$ cat src/rtl/writeback_sel_pipe.sv
// Registered write-back source selector: picks one of NSRC candidates, qualifies the
// write enable, and hands the result out through a 2-entry skid buffer (M drives outputs, S catches).
module writeback_sel_pipe #(
    parameter int WIDTH = 32,
    parameter int NSRC  = 8,
    parameter int SELW  = 3,
    parameter int ADDRW = 5
) (
    input  logic                  clock,
    input  logic                  reset,
    input  logic                  in_valid,
    output logic                  in_ready,
    input  logic [SELW-1:0]       in_sel,
    input  logic [NSRC*WIDTH-1:0] in_src,
    input  logic [ADDRW-1:0]      in_rd,
    input  logic                  in_we,
    output logic                  out_valid,
    input  logic                  out_ready,
    output logic [WIDTH-1:0]      out_data,
    output logic [ADDRW-1:0]      out_rd,
    output logic                  out_we,
    output logic                  sel_err,
    output logic [15:0]           wb_count,
    output logic [1:0]            dbg_state_o
);

    // Handshake: a request transfers on a rising edge where in_valid && in_ready
    // (accept) and a result on an edge where out_valid && out_ready (commit);
    // a valid side holds its payload steady until the transfer happens.

    localparam int WW = WIDTH + ADDRW + 1;

    typedef enum logic [1:0] {
        ST_EMPTY = 2'd0,
        ST_ONE   = 2'd1,
        ST_TWO   = 2'd2
    } state_t;

    state_t          state_q, state_d;
    logic [WW-1:0]   m_q, m_d;
    logic [WW-1:0]   s_q, s_d;
    logic            in_ready_q, in_ready_d;
    logic            sel_err_q, sel_err_d;
    logic [15:0]     wb_count_q, wb_count_d;

    logic            sel_ok;
    logic [WIDTH-1:0] cap_data;
    logic            cap_we;
    logic [WW-1:0]   cap_word;
    logic            accept;
    logic            commit;

    // Out-of-range selects match no source, leaving data 0 and sel_ok low.
    always_comb begin
        sel_ok   = 1'b0;
        cap_data = '0;
        for (int k = 0; k < NSRC; k++) begin
            if (in_sel == SELW'(k)) begin
                sel_ok   = 1'b1;
                cap_data = in_src[k*WIDTH +: WIDTH];
            end
        end
        cap_we   = in_we && (in_rd != '0) && sel_ok;
        cap_word = {cap_data, in_rd, cap_we};
    end

    // Reset gates in_ready low while it is asserted so nothing is accepted then.
    assign in_ready  = in_ready_q && !reset;
    assign out_valid = (state_q != ST_EMPTY);
    assign accept    = in_valid && in_ready;
    assign commit    = out_valid && out_ready;

    always_comb begin
        state_d = state_q;
        m_d     = m_q;
        s_d     = s_q;
        case (state_q)
            ST_EMPTY: begin
                if (accept) begin
                    m_d     = cap_word;
                    state_d = ST_ONE;
                end
            end
            ST_ONE: begin
                if (accept && commit) begin
                    m_d = cap_word;
                end else if (accept) begin
                    s_d     = cap_word;
                    state_d = ST_TWO;
                end else if (commit) begin
                    state_d = ST_EMPTY;
                end
            end
            ST_TWO: begin
                if (commit) begin
                    m_d     = s_q;
                    state_d = ST_ONE;
                end
            end
            default: state_d = ST_EMPTY;
        endcase
    end

    always_comb begin
        in_ready_d = (state_d != ST_TWO);
        sel_err_d  = sel_err_q || (accept && !sel_ok);
        wb_count_d = wb_count_q;
        if (commit && m_q[0]) begin
            wb_count_d = wb_count_q + 16'd1;
        end
    end

    always_ff @(posedge clock) begin
        if (reset) begin
            state_q    <= ST_EMPTY;
            m_q        <= '0;
            s_q        <= '0;
            in_ready_q <= 1'b1;
            sel_err_q  <= 1'b0;
            wb_count_q <= '0;
        end else begin
            state_q    <= state_d;
            m_q        <= m_d;
            s_q        <= s_d;
            in_ready_q <= in_ready_d;
            sel_err_q  <= sel_err_d;
            wb_count_q <= wb_count_d;
        end
    end

    assign out_data    = m_q[WW-1 -: WIDTH];
    assign out_rd      = m_q[ADDRW:1];
    assign out_we      = m_q[0];
    assign sel_err     = sel_err_q;
    assign wb_count    = wb_count_q;
    assign dbg_state_o = state_q;

endmodule
$ cat config.mk
export PLATFORM = asap7
export DESIGN_NAME = writeback_sel_pipe
export DESIGN_NICKNAME = d
export VERILOG_FILES = /design/src/rtl/writeback_sel_pipe.sv
export SDC_FILE = /design/constraint.sdc
export NUM_CORES = 1
export LEC_CHECK = 0
export BUFFER_PORTS_ARGS = -buffer_cell BUFx2_ASAP7_75t_R
export CAP_MARGIN = 30
export CORE_ASPECT_RATIO = 2
export CORE_MARGIN = 1
export CORE_UTILIZATION = 50
export CORNER = WC
export CTS_CLUSTER_SIZE = 30
export DETAILED_ROUTE_END_ITERATION = 8
export PLACE_DENSITY_LB_ADDON = 0.08
export SLEW_MARGIN = 20
export SYNTH_ARGS = -nofsm -noshare
export SYNTH_HDL_FRONTEND = slang
export SYNTH_SLANG_ARGS = --single-unit
export TNS_END_PERCENT = 10
$ cat constraint.sdc
# times in ps, capacitances in fF
create_clock -name clock -period 500 [get_ports clock]
set_clock_uncertainty 5 [all_clocks]
set_input_delay 75 -clock clock [delete_from_list [all_inputs] [get_ports clock]]
set_output_delay 75 -clock clock [all_outputs]
set_load 10 [all_outputs]
== Yosys cells after proc, flatten, opt, wreduce, memory -nomap -nowiden ==
Index checks and enable logic that the tools add are counted.
Operators by class
  eq/ne operators: 13
  reductions and logical operators: 18
  add/sub/neg operators: 1
  bitwise operators: 1
  muxes and demuxes: 26
Operators by type and width (number)
  2-to-1 mux 32 bit: 8
  2-to-1 mux 38 bit: 3
  case mux 38 bit (3 select lines): 1
  adder 16 x 1 -> 16 bit, second input constant: 1
  equality test 3 bit, second input constant: 4
  2-to-1 mux 2 bit: 5
  logical AND 1 bit: 8
  2-to-1 mux 1 bit: 8
  inequality test 2 bit, second input constant: 4
  equality test 3 x 2 -> 1 bit, second input constant: 2
  case mux 2 bit (3 select lines): 1
  nonzero test 5 bit: 1
  AND reduction 4 bit: 1
  equality test 3 x 1 -> 1 bit, second input constant: 1
  logical NOT 3 bit: 1
  AND reduction 3 bit: 1
  nonzero test 3 bit: 1
  equality test 2 x 1 -> 1 bit, second input constant: 1
  equality test 2 bit, second input constant: 1
  logical NOT 1 bit: 2
  logical NOT 2 bit: 1
  nonzero test 2 bit: 1
  logical OR 1 bit: 1
  NOT 1 bit: 1
Word-level totals
  word-level logic and storage cells: 65
  input port bits: 269
  flip-flop bits (word level): 96
  output and inout port bits: 59

== Logic depth before layout (Yosys ltp) ==
Gate-level depths: netlist of the first run.
  depth after elaboration: 12
  depth in mapped cells: 8
  mapped depth without buffers: 5

== Least setup slack after synthesis of the first run ==
OpenSTA, ideal clock, no wires.
  path type: reg-to-reg
  start: reg state_q[1] (netlist: dbg_state_o[1])
  end: reg m_q[10]
  stages on the path, launching flop included: 9
  setup slack: 35.8 ps
  period minus slack after synthesis: 464.2 ps
  library setup time: 27.6 ps
  data arrival time: 431.6 ps
  buffers on the path: 3
  data required time: 467.4 ps
  cell sequence: DFFHQNx1 -> INVx2 -> AO32x1 -> AO32x1 -> BUFx3 -> NOR2x1 -> BUFx2 -> AO32x1 -> BUFx2
Between the ends
  longest elaborated chain between the ends: 5
  elaborated cells on any way between the ends: 12
  classes of those cells: eq/ne (5); mux (1); reduce/logical (6)
RTL lines
  from (decl): line 39  | state_t state_q, state_d;
  from (signal assigned): line 122  | state_q <= state_d;
  nonzero test 2 bit: line 69  | assign out_valid = (state_q != ST_EMPTY);
  logical AND 1 bit: line 71  | assign commit = out_valid && out_ready;
  logical AND 1 bit: line 85  | if (accept && commit) begin
  inequality test 2 bit (no source line)
  AND reduction 4 bit (no source line)
  to (signal assigned): line 123  | m_q <= m_d;
  to (decl): line 40  | logic [WW-1:0] m_q, m_d;
Several ways; a longest one is shown, not always the timed one.
A chain may end at the register's enable or synchronous reset.

== Final worst setup path of the first run ==
  start: reg state_q[1] (netlist: dbg_state_o[1])
  end: reg m_q[24]
Same word-level chain as after synthesis.

==> results of run 1 <==
## flip-flops by register name, summed over array words and instances (netlist names)
register and flops:
dbg_state_o 2, in_ready_q 1, m_q 38, s_q 38, wb_count 16
## per-layer routing
metal / wire, um / vias up / part of all wire, % / track usage (%)
M4: 464 / 236 / 14 / 6.35
M6: 0 / 0 / 0 / 0
M2: 934 / 4782 / 28 / 28.1
M7: 0 / - / 0 / 0
M1: - / 3524 / - / -
M3: 1570 / 870 / 48 / 30.0
M5: 308 / 2 / 9.4 / 9.14
## critical path, stage by stage (launching register included)
cell,delay [ps]
DFFHQNx1,86
BUFx2,45
AND2x2,39
AO32x1,47
AO32x1,55
NOR2x1,19
BUFx3,74
AO32x1,61
## cell type report
class | instances | area (sq um)
sequential | 95 | 27.7
inverter | 67 | 3.03
fill | 1155 | 71.5
tie | 1 | 0.0437
clock buffer | 14 | 1.50
tap | 144 | 4.20
timing repair buffer | 355 | 26.7
multi-input combinational | 539 | 56.4
## placed cells by master, fill, tap and decap left out, types with 38 or more instances in the layout
cell type / instances
BUFx2: 340
AND2x2: 100
DFFHQNx1: 95
AO32x1: 89
NAND2x1: 79
INVx1: 62
OA211x2: 44
AO21x1: 42
OR4x1: 38
## where the power goes
part	switching, uW	internal (uW)
clock	56.2	40.6
sequential	3.67	189
combinational	78.2	71.7
## per-stage QoR
step,cells,setup WS (ps)
after floorplan,841,35.8
after global placement,1201,38.7
after detailed placement,1201,39.4
after CTS,1215,44.1
after global routing,1215,28.8
final,1215,41.2
## worst max-delay path by stage
stage / start / end / slack, ps / cells past startpoint
after floorplan: dbg_state_o[1]$_SDFF_PP0_ / m_q[10]$_SDFFE_PP0P_ / 36 / 8
after global placement: in_sel[0] / m_q[16]$_SDFFE_PP0P_ / 39 / 7
after detailed placement: in_sel[0] / m_q[16]$_SDFFE_PP0P_ / 39 / 7
after CTS: dbg_state_o[1]$_SDFF_PP0_ / m_q[25]$_SDFFE_PP0P_ / 44 / 7
after global routing: dbg_state_o[1]$_SDFF_PP0_ / m_q[24]$_SDFFE_PP0P_ / 29 / 7
final: dbg_state_o[1]$_SDFF_PP0_ / m_q[24]$_SDFFE_PP0P_ / 41 / 7
## kinds of logic (layout without fill, tap and decap cells)
| group | after synthesis | count (layout) | share of synthesized area [%] |
|---|---|---|---|
| xor gates and xnor gates | 6 | 6 | 0.983 |
| AOI/OAI and AO/OA | 239 | 239 | 28.8 |
| buffers and inverters | 206 | 436 | 14.1 |
| other | 1 | 1 | 0.0447 |
| and+or+nand+nor | 294 | 294 | 27.8 |
| DFF | 95 | 95 | 28.3 |
## Yosys cell counts
library cell  number  share of area [%]
AND2x4             2               0.30
BUFx6f             5               0.75
BUFx2            118                8.8
OAI21x1            6               0.72
AND2x2           100                8.9
AO32x1            89                 11
TIELOx1            1              0.045
DFFHQNx1          95                 28
AO221x1            7                1.0
OR5x1             23                2.7
OR2x2              1              0.089
OA31x2             1               0.22
OA21x2             7               0.73
AO33x2            23                3.4
AND3x2             1               0.10
AOI21x1            1               0.12
AND4x1             2               0.21
NAND2x1           79                7.1
XNOR2x2            6               0.98
NOR2x1             9               0.80
OR4x1             38                4.0
BUFx3             16                1.4
INVx1             63                2.8
INVx2              2               0.12
NOR2x2             1               0.15
OA211x2           44                5.2
AO222x2            1               0.18
AO22x1            15                2.0
INVx3              2               0.15
AO21x1            42                3.8
NAND3x1            1               0.16
AO211x2            3               0.72
OR3x1             14                1.3
AND3x1            23                2.1
==> impl_results.md, run 1 <==
* Status: completed
* Reg2reg start: dbg_state_o[1]$_SDFF_PP0_
* CP max FO at 32
* Maximum vdd drop at 1620 uV
* Sequential element share of the synthesized area at 28.3%
* Final hold violations at 0
* Startpoint Class: flip-flop
* Gr usage total at 15.0%
* Reg2Reg Capture Point: m_q[24]$_SDFFE_PP0P_
* Seq cells post-synth at 95
* Chip height at 21.8 um
* Hold path depth at 2
* DPL Wire Length at 2540 um
* Max Cap Viol at 0
* Post-synthesis cell type count at 34
* Ports at 328
* Slew @ Worst Pin at 217 ps
* Setup TNS Final at 0 ps
* Drt first-iter violations at 259
* Design area at 120 sq um
* Power per cell area at 3690 nW/um^2
* H-tree Lvls at 3
* CTS tree: built
* CP Capture Type: flip-flop
* Critical path class: flip-flop to flip-flop
* Cells after synthesis at 841
* Period Utilization, post-route at 91.8%
* Critical path data required time at 569 ps
* Port Buffers at 326
* Final setup vio count at 0
* Die ar. at 259 sq um
* Pre-antenna DRT Iters at 5
* Synth Area per Inst at 0.116 sq um
* Cell Area, Synth at 97.8 sq um
* # diodes at 0
* Die width at 11.9 um
* Worst reg2reg path depth at 7
* Syn. warnings at 1
* Num CTS Buffers at 9
* Critical path arrival at 528 ps
* Worst hold margin at 23.6 ps
* Worst skew pair latency at 96 ps
* Min-Delay Path Class: input port to flip-flop
* Initial Utilization at 51.2%
* First-pass GRT wire length at 4750 um
* Routability congestion estimate at 0.653
* Final WL at 3280 um
* Hold-fix buffers, CTS at 0
* Final Total Pwr at 441 uW
* Hold path startpoint: in_rd[2]
* Largest net degree at the start of global routing at 63
* Worst Hold End: s_q[3]$_SDFFE_PP0P_
* CTS Buffer Depth at 2
* Reg2Reg Setup Slack at 41 ps
* Number of gates resized after CTS at 0
* Avg WL per Cell at 2.70 um
* Vias in the first global route at 8,793
* Share of layout cells above drive strength 1 at 52.7%
* Nets at 1,337
* Placed cell area at 118 sq um
* Clock transition at path regs at 40 ps
* Leakage at 1.50 uW
* Fmax at 2180 MHz
* Post-CTS Setup Bufs at 0
* Unrepaired setup endpoints after global routing: no
* Area Overhead vs Synth at 22.1%
* Final Util at 62.6%
* # rows at 72
* ANT nets after route at 0
* Core Footprint at 191 sq um
* Max-slew violation count at 0
* Overflow after GRT at 0
* Routed vias at 9,414
* DR vias/cell at 7.75
* Worst relative slew slack at 32.3%
* Root Buffer: BUFx4
* Sinks on Clock Net at 95
* DRC viols at 0
* Syn Nets at 1,110
* Min Clock Period, post-route at 459 ps
Note: power is estimated with default switching activity, not from simulation.
==> inputs of run 2 (changes only) <==
--- a/config.mk
+++ b/config.mk
@@ -11,6 +11,7 @@
 export CORE_MARGIN = 1
 export CORE_UTILIZATION = 50
 export CORNER = WC
+export CTS_BUF_LIST = BUFx8_ASAP7_75t_R
 export CTS_CLUSTER_SIZE = 30
 export DETAILED_ROUTE_END_ITERATION = 8
 export PLACE_DENSITY_LB_ADDON = 0.08
==> run 2 against run 1 <==
Register-to-register slack better by 4 ps. Count of clock-buffer cells in the layout down 3. Via count about the same. Setup slack better by 3.7 ps. Non-clock buffer count unchanged. Total power up 4.9%. Die area unchanged. Critical path type unchanged. Critical endpoint is now m_q[27]$_SDFFE_PP0P_.
==> impl_results.md, run 2 (synthesis results as in run 1) <==
* Worst reg2reg path depth at 7
* Worst slack at placement at 39.4 ps
* CP max FO at 32
* Final setup vio count at 0
* Min Clock Period, post-route at 455 ps
* Max-slew violation count at 0
* Slew @ Worst Pin at 225 ps
* Critical path data required time at 552 ps
* Hold path depth at 2
* Die width at 11.9 um
* Clock transition at path regs at 26 ps
* Drt first-iter violations at 242
* Min-Delay Path Class: input port to flip-flop
* Startpoint Class: flip-flop
* Fmax at 2200 MHz
* Crit path cell chain: BUFx2 > AND2x2 > AO32x1 > AO32x1 > NOR2x1 > BUFx3 > AO32x1
* Most common cell after layout, fill and taps aside: BUFx2
* CP most frequent cell: AO32x1
* Combinational Power Share at 32.7%
* CTS tree: built
* Overflow after GRT at 0
* WP depth at 7
* Routability congestion estimate at 0.653
* Hold-fix buffers, CTS at 0
* Pre-antenna DRT Iters at 4
* CTS Buffer Depth at 2
* Critical path class: flip-flop to flip-flop
* Switch Pwr at 140 uW
* Gr usage total at 15.0%
* Leakage at 1.51 uW
* Sw frac at 30.2%
* Vias in the first global route at 8,790
* CP max-delay cell: DFFHQNx1
* Worst skew pair latency at 79 ps
* Unrepaired setup endpoints after global routing: no
* Final WL at 3290 um
* Crit path buffers/inverters at 2
* Chip height at 21.8 um
* Crit path largest cell delay at 81 ps
* Maximum vdd drop at 1910 uV
* Share of layout cells above drive strength 1 at 52.5%
* ANT nets after route at 0
* H-tree Lvls at 3
* M3 WL at 1570 um
* Core Footprint at 191 sq um
* Setup TNS Final at 0 ps
* Max Cap Viol at 0
* Die ar. at 259 sq um
* FILL cells at 1,152
* Num CTS Buffers at 9
* Status: completed
* DPL Wire Length at 2540 um
* DR vias/cell at 7.75
* Routed vias at 9,420
* Power per cell area at 3850 nW/um^2
* Largest net degree at the start of global routing at 63
* Final hold violations at 0
* M2 wire length at 919 um
* Nets at 1,337
* Period Utilization, post-route at 91.0%
* First-pass GRT wire length at 4750 um
* Setup slack after layout at 44.9 ps
* Sinks on Clock Net at 95
* Clk network pwr share at 25.3%
* Sequential cell fraction of total power at 42.0%
* # diodes at 0
* Port Buffers at 326
* DRC viols at 0
* Critical path arrival at 508 ps
* Ports at 328
* Post-CTS Setup Bufs at 0
* Avg WL per Cell at 2.70 um
* Internal Pwr Total at 321 uW
* CP Capture Type: flip-flop
* Worst relative slew slack at 29.8%
* Most frequent cells in the layout: BUFx2, AND2x2, DFFHQNx1, AO32x1, NAND2x1
* Root Buffer: BUFx8
* M4 wire length at 480 um
* Number of gates resized after CTS at 0
* # rows at 72
* Area Overhead vs Synth at 22.7%
* Initial Utilization at 51.2%
* Top delay family on crit path: compound AO/OA/AOI/OAI gates
## run 2: cell types whose count changed in the layout (fill, tap and decap cells not counted)
cell	previous run	this run
BUFx8	0	11
BUFx2	340	338
BUFx4f	2	0
INVx2	3	4
BUFx10	1	0
BUFx4	9	0
INVx1	62	64
## run 2: path summary, 6_finish.rpt
path / end / slack, ps / start
hold reg to reg: m_q[14]$_SDFFE_PP0P_ / 90 / m_q[14]$_SDFFE_PP0P_
setup / recovery: m_q[27]$_SDFFE_PP0P_ / 45 / dbg_state_o[1]$_SDFF_PP0_
hold / removal: s_q[3]$_SDFFE_PP0P_ / 45 / in_rd[2]
setup reg to reg: m_q[27]$_SDFFE_PP0P_ / 45 / dbg_state_o[1]$_SDFF_PP0_
## run 2: area by class of cell
type / count / area (sq um) / share of cell area, %
inverter: 67 / 3.03 / 2.53
sequential: 95 / 27.7 / 23.1
multi-input combinational: 539 / 56.4 / 46.9
timing repair buffer: 355 / 26.7 / 22.2
tie: 1 / 0.0437 / 0.0364
clock buffer: 11 / 1.92 / 1.60
clock inverter: 3 / 0.146 / 0.121
tap: 144 / 4.20 / 3.50
## run 2: metrics by stage
step / utilization [%] / instance area, sq um / cells / total power (uW) / hold slack [ps]
6_report: 62.9 / 120 / 1215 / 462 / 44.8
3_5_place_dp: 61.8 / 118 / 1201 / 351 / 89.6
5_1_grt: 62.9 / 120 / 1215 / 474 / 39.6
3_3_place_gp: 61.8 / 118 / 1201 / 350 / 89.0
4_1_cts: 62.9 / 120 / 1215 / 463 / 42.5
2_1_floorplan: - / 97.8 / 841 / 311 / 89.7
## run 2: power by group through the flow
stage / sequential, uW / clock, uW / combinational, uW
after floorplan: 200 / 0 / 111
after global placement: 200 / 0 / 150
after detailed placement: 200 / 0 / 150
after CTS: 194 / 118 / 151
after global routing: 194 / 124 / 156
final: 194 / 117 / 151
## run 2: layer usage
metal  share of wire (%)  global-route usage [%]  vias up
M2                    28                    27.9     4771
M4                    15                    6.78      243
M3                    48                    30.0      880
M6                     0                       0        0
M1                     -                       -     3524
M7                     0                       0        -
M5                   9.6                    9.08        2
==> inputs of run 3 (changes only) <==
--- a/config.mk
+++ b/config.mk
@@ -7,14 +7,16 @@
 export LEC_CHECK = 0
 export BUFFER_PORTS_ARGS = -buffer_cell BUFx2_ASAP7_75t_R
 export CAP_MARGIN = 30
+export CELL_PAD_IN_SITES_DETAIL_PLACEMENT = 1
+export CELL_PAD_IN_SITES_GLOBAL_PLACEMENT = 2
 export CORE_ASPECT_RATIO = 2
 export CORE_MARGIN = 1
-export CORE_UTILIZATION = 50
+export CORE_UTILIZATION = 30
 export CORNER = WC
 export CTS_BUF_LIST = BUFx8_ASAP7_75t_R
 export CTS_CLUSTER_SIZE = 30
 export DETAILED_ROUTE_END_ITERATION = 8
-export PLACE_DENSITY_LB_ADDON = 0.08
+export PLACE_DENSITY = 0.84
 export SLEW_MARGIN = 20
 export SYNTH_ARGS = -nofsm -noshare
 export SYNTH_HDL_FRONTEND = slang
==> run 3 against run 2 <==
Sequential power about the same. Total power up 4.8%. Count of clock-buffer cells in the layout decreased by 2. Routed wire length is 18% higher. First-iteration DRC count is 14% higher. Global-route usage is 3.8 points lower. Die area is 57% higher. Sequential cell count unchanged. Maximum frequency decreased by 2.3%. Sequential share of layout area shrank 0.55 points. Setup slack worse by 11 ps. Clock power grew 18%.
==> impl_results.md, run 3 (synthesis results as in run 1) <==
* Status: completed
* Critical path data required time at 560 ps
* Maximum vdd drop at 1350 uV
* DR vias/cell at 7.59
* Unrepaired setup endpoints after global routing: no
* Setup TNS Final at 0 ps
* Worst relative slew slack at 37.7%
* Ports at 328
* DRC viols at 0
* Period Utilization, post-route at 93.1%
* Routed vias at 9,580
* Max-slew violation count at 0
* Hold path depth at 2
* Fmax at 2150 MHz
* Number of gates resized after CTS at 0
* Largest net degree at the start of global routing at 63
* Leakage at 1.51 uW
* M2 wire length at 1290 um
* Area Overhead vs Synth at 25.7%
* Avg WL per Cell at 3.07 um
* Area occupied by multi-input gates at 56.4 sq um
* Min Clock Period, post-route at 466 ps
* Share of layout cells above drive strength 1 at 52.8%
* Startpoint Class: flip-flop
* Clock transition at path regs at 34 ps
* Final Total Pwr at 484 uW
* # rows at 94
* Setup slack after layout at 34.3 ps
* Worst skew pair latency at 84 ps
* Gr usage total at 11.3%
* Routability congestion estimate at 0.619
* Pre-antenna DRT Iters at 5
* Slew @ Worst Pin at 199 ps
* Sinks on Clock Net at 95
* Final setup vio count at 0
* Most frequent cells in the layout: BUFx2, AND2x2, DFFHQNx1, AO32x1, NAND2x1
* Root Buffer: BUFx8
* Port Buffers at 326
* Reg2Reg Setup Slack at 34 ps
* First-pass GRT wire length at 5450 um
* Nets at 1,339
* M4 wire length at 515 um
* # diodes at 0
* Initial Utilization at 30.3%
* Register area at 27.7 sq um
* H-tree Lvls at 3
* M3 WL at 1800 um
* Min-Delay Path Class: input port to flip-flop
* Final WL at 3870 um
* Worst slack at placement at 31.3 ps
* Power per cell area at 3940 nW/um^2
* Chip height at 27.5 um
* Hold-fix buffers, CTS at 0
* FILL cells at 2,086
* Vias in the first global route at 9,143
* DPL Wire Length at 3030 um
* Final hold violations at 0
* Hold path startpoint: in_rd[2]
* Worst reg2reg path depth at 6
* Reg2reg start: dbg_state_o[1]$_SDFF_PP0_
* Critical path arrival at 526 ps
* CP max FO at 9
* Post-CTS Setup Bufs at 0
* ANT nets after route at 0
* Max Cap Viol at 0
* Overflow after GRT at 0
* CTS Buffer Depth at 2
* CTS tree: built
* Die ar. at 407 sq um
* Critical path class: flip-flop to flip-flop
* CP Capture Type: flip-flop
* Core Footprint at 323 sq um
* Worst Hold End: s_q[3]$_SDFFE_PP0P_
* Reg2Reg Capture Point: wb_count[4]$_SDFFE_PP0P_
* Num CTS Buffers at 9
* Drt first-iter violations at 277
* Die width at 14.8 um
* Most common cell after layout, fill and taps aside: BUFx2
## run 3: critical path, stage by stage, from the launching register on
cell	delay, ps
DFFHQNx1	101
AND2x2	47
OR5x1	117
BUFx6f	50
OR3x1	52
XNOR2x2	46
AND2x2	28
## run 3: final cells by class
| class | instances | share of cell area, % |
|---|---|---|
| multi-input combinational | 539 | 45.8 |
| tie | 1 | 0.0356 |
| sequential | 95 | 22.5 |
| tap | 188 | 4.46 |
| clock buffer | 9 | 1.28 |
| clock inverter | 7 | 1.78 |
| timing repair buffer | 357 | 21.6 |
| inverter | 67 | 2.47 |
## run 3: per-layer routing
| metal | track usage (%) | vias up |
|---|---|---|
| M7 | 0 | - |
| M3 | 22.2 | 759 |
| M6 | 0 | 0 |
| M1 | - | 3530 |
| M2 | 22.6 | 5112 |
| M4 | 5.11 | 177 |
| M5 | 5.43 | 2 |
## run 3: through the flow
| stage | instances | cell area, sq um | hold slack [ps] | utilization, % |
|---|---|---|---|---|
| CTS | 1263 | 123 | 32.1 | 38.0 |
| finish | 1263 | 123 | 35.0 | 38.0 |
| floorplan | 841 | 97.8 | 89.7 | - |
| detailed placement | 1247 | 119 | 89.9 | 36.9 |
| global placement | 1247 | 119 | 88.8 | 36.9 |
| global route | 1263 | 123 | 29.3 | 38.0 |
## run 3: how the worst max path moves through the flow
stage / from / to / slack, ps / cells past startpoint
after detailed placement: in_sel[1] / m_q[25]$_SDFFE_PP0P_ / 31 / 6
after CTS: dbg_state_o[1]$_SDFF_PP0_ / wb_count[4]$_SDFFE_PP0P_ / 35 / 6
after global routing: dbg_state_o[1]$_SDFF_PP0_ / wb_count[4]$_SDFFE_PP0P_ / 25 / 6
after floorplan: dbg_state_o[1]$_SDFF_PP0_ / m_q[10]$_SDFFE_PP0P_ / 36 / 8
after global placement: in_sel[1] / m_q[25]$_SDFFE_PP0P_ / 34 / 6
final: dbg_state_o[1]$_SDFF_PP0_ / wb_count[4]$_SDFFE_PP0P_ / 34 / 6
## run 3: where the power goes
part           internal [uW]  switching [uW]  total (uW)
Combinational           71.4            80.1         153
Sequential               189            3.78         193
Clock                   58.6            79.6         138
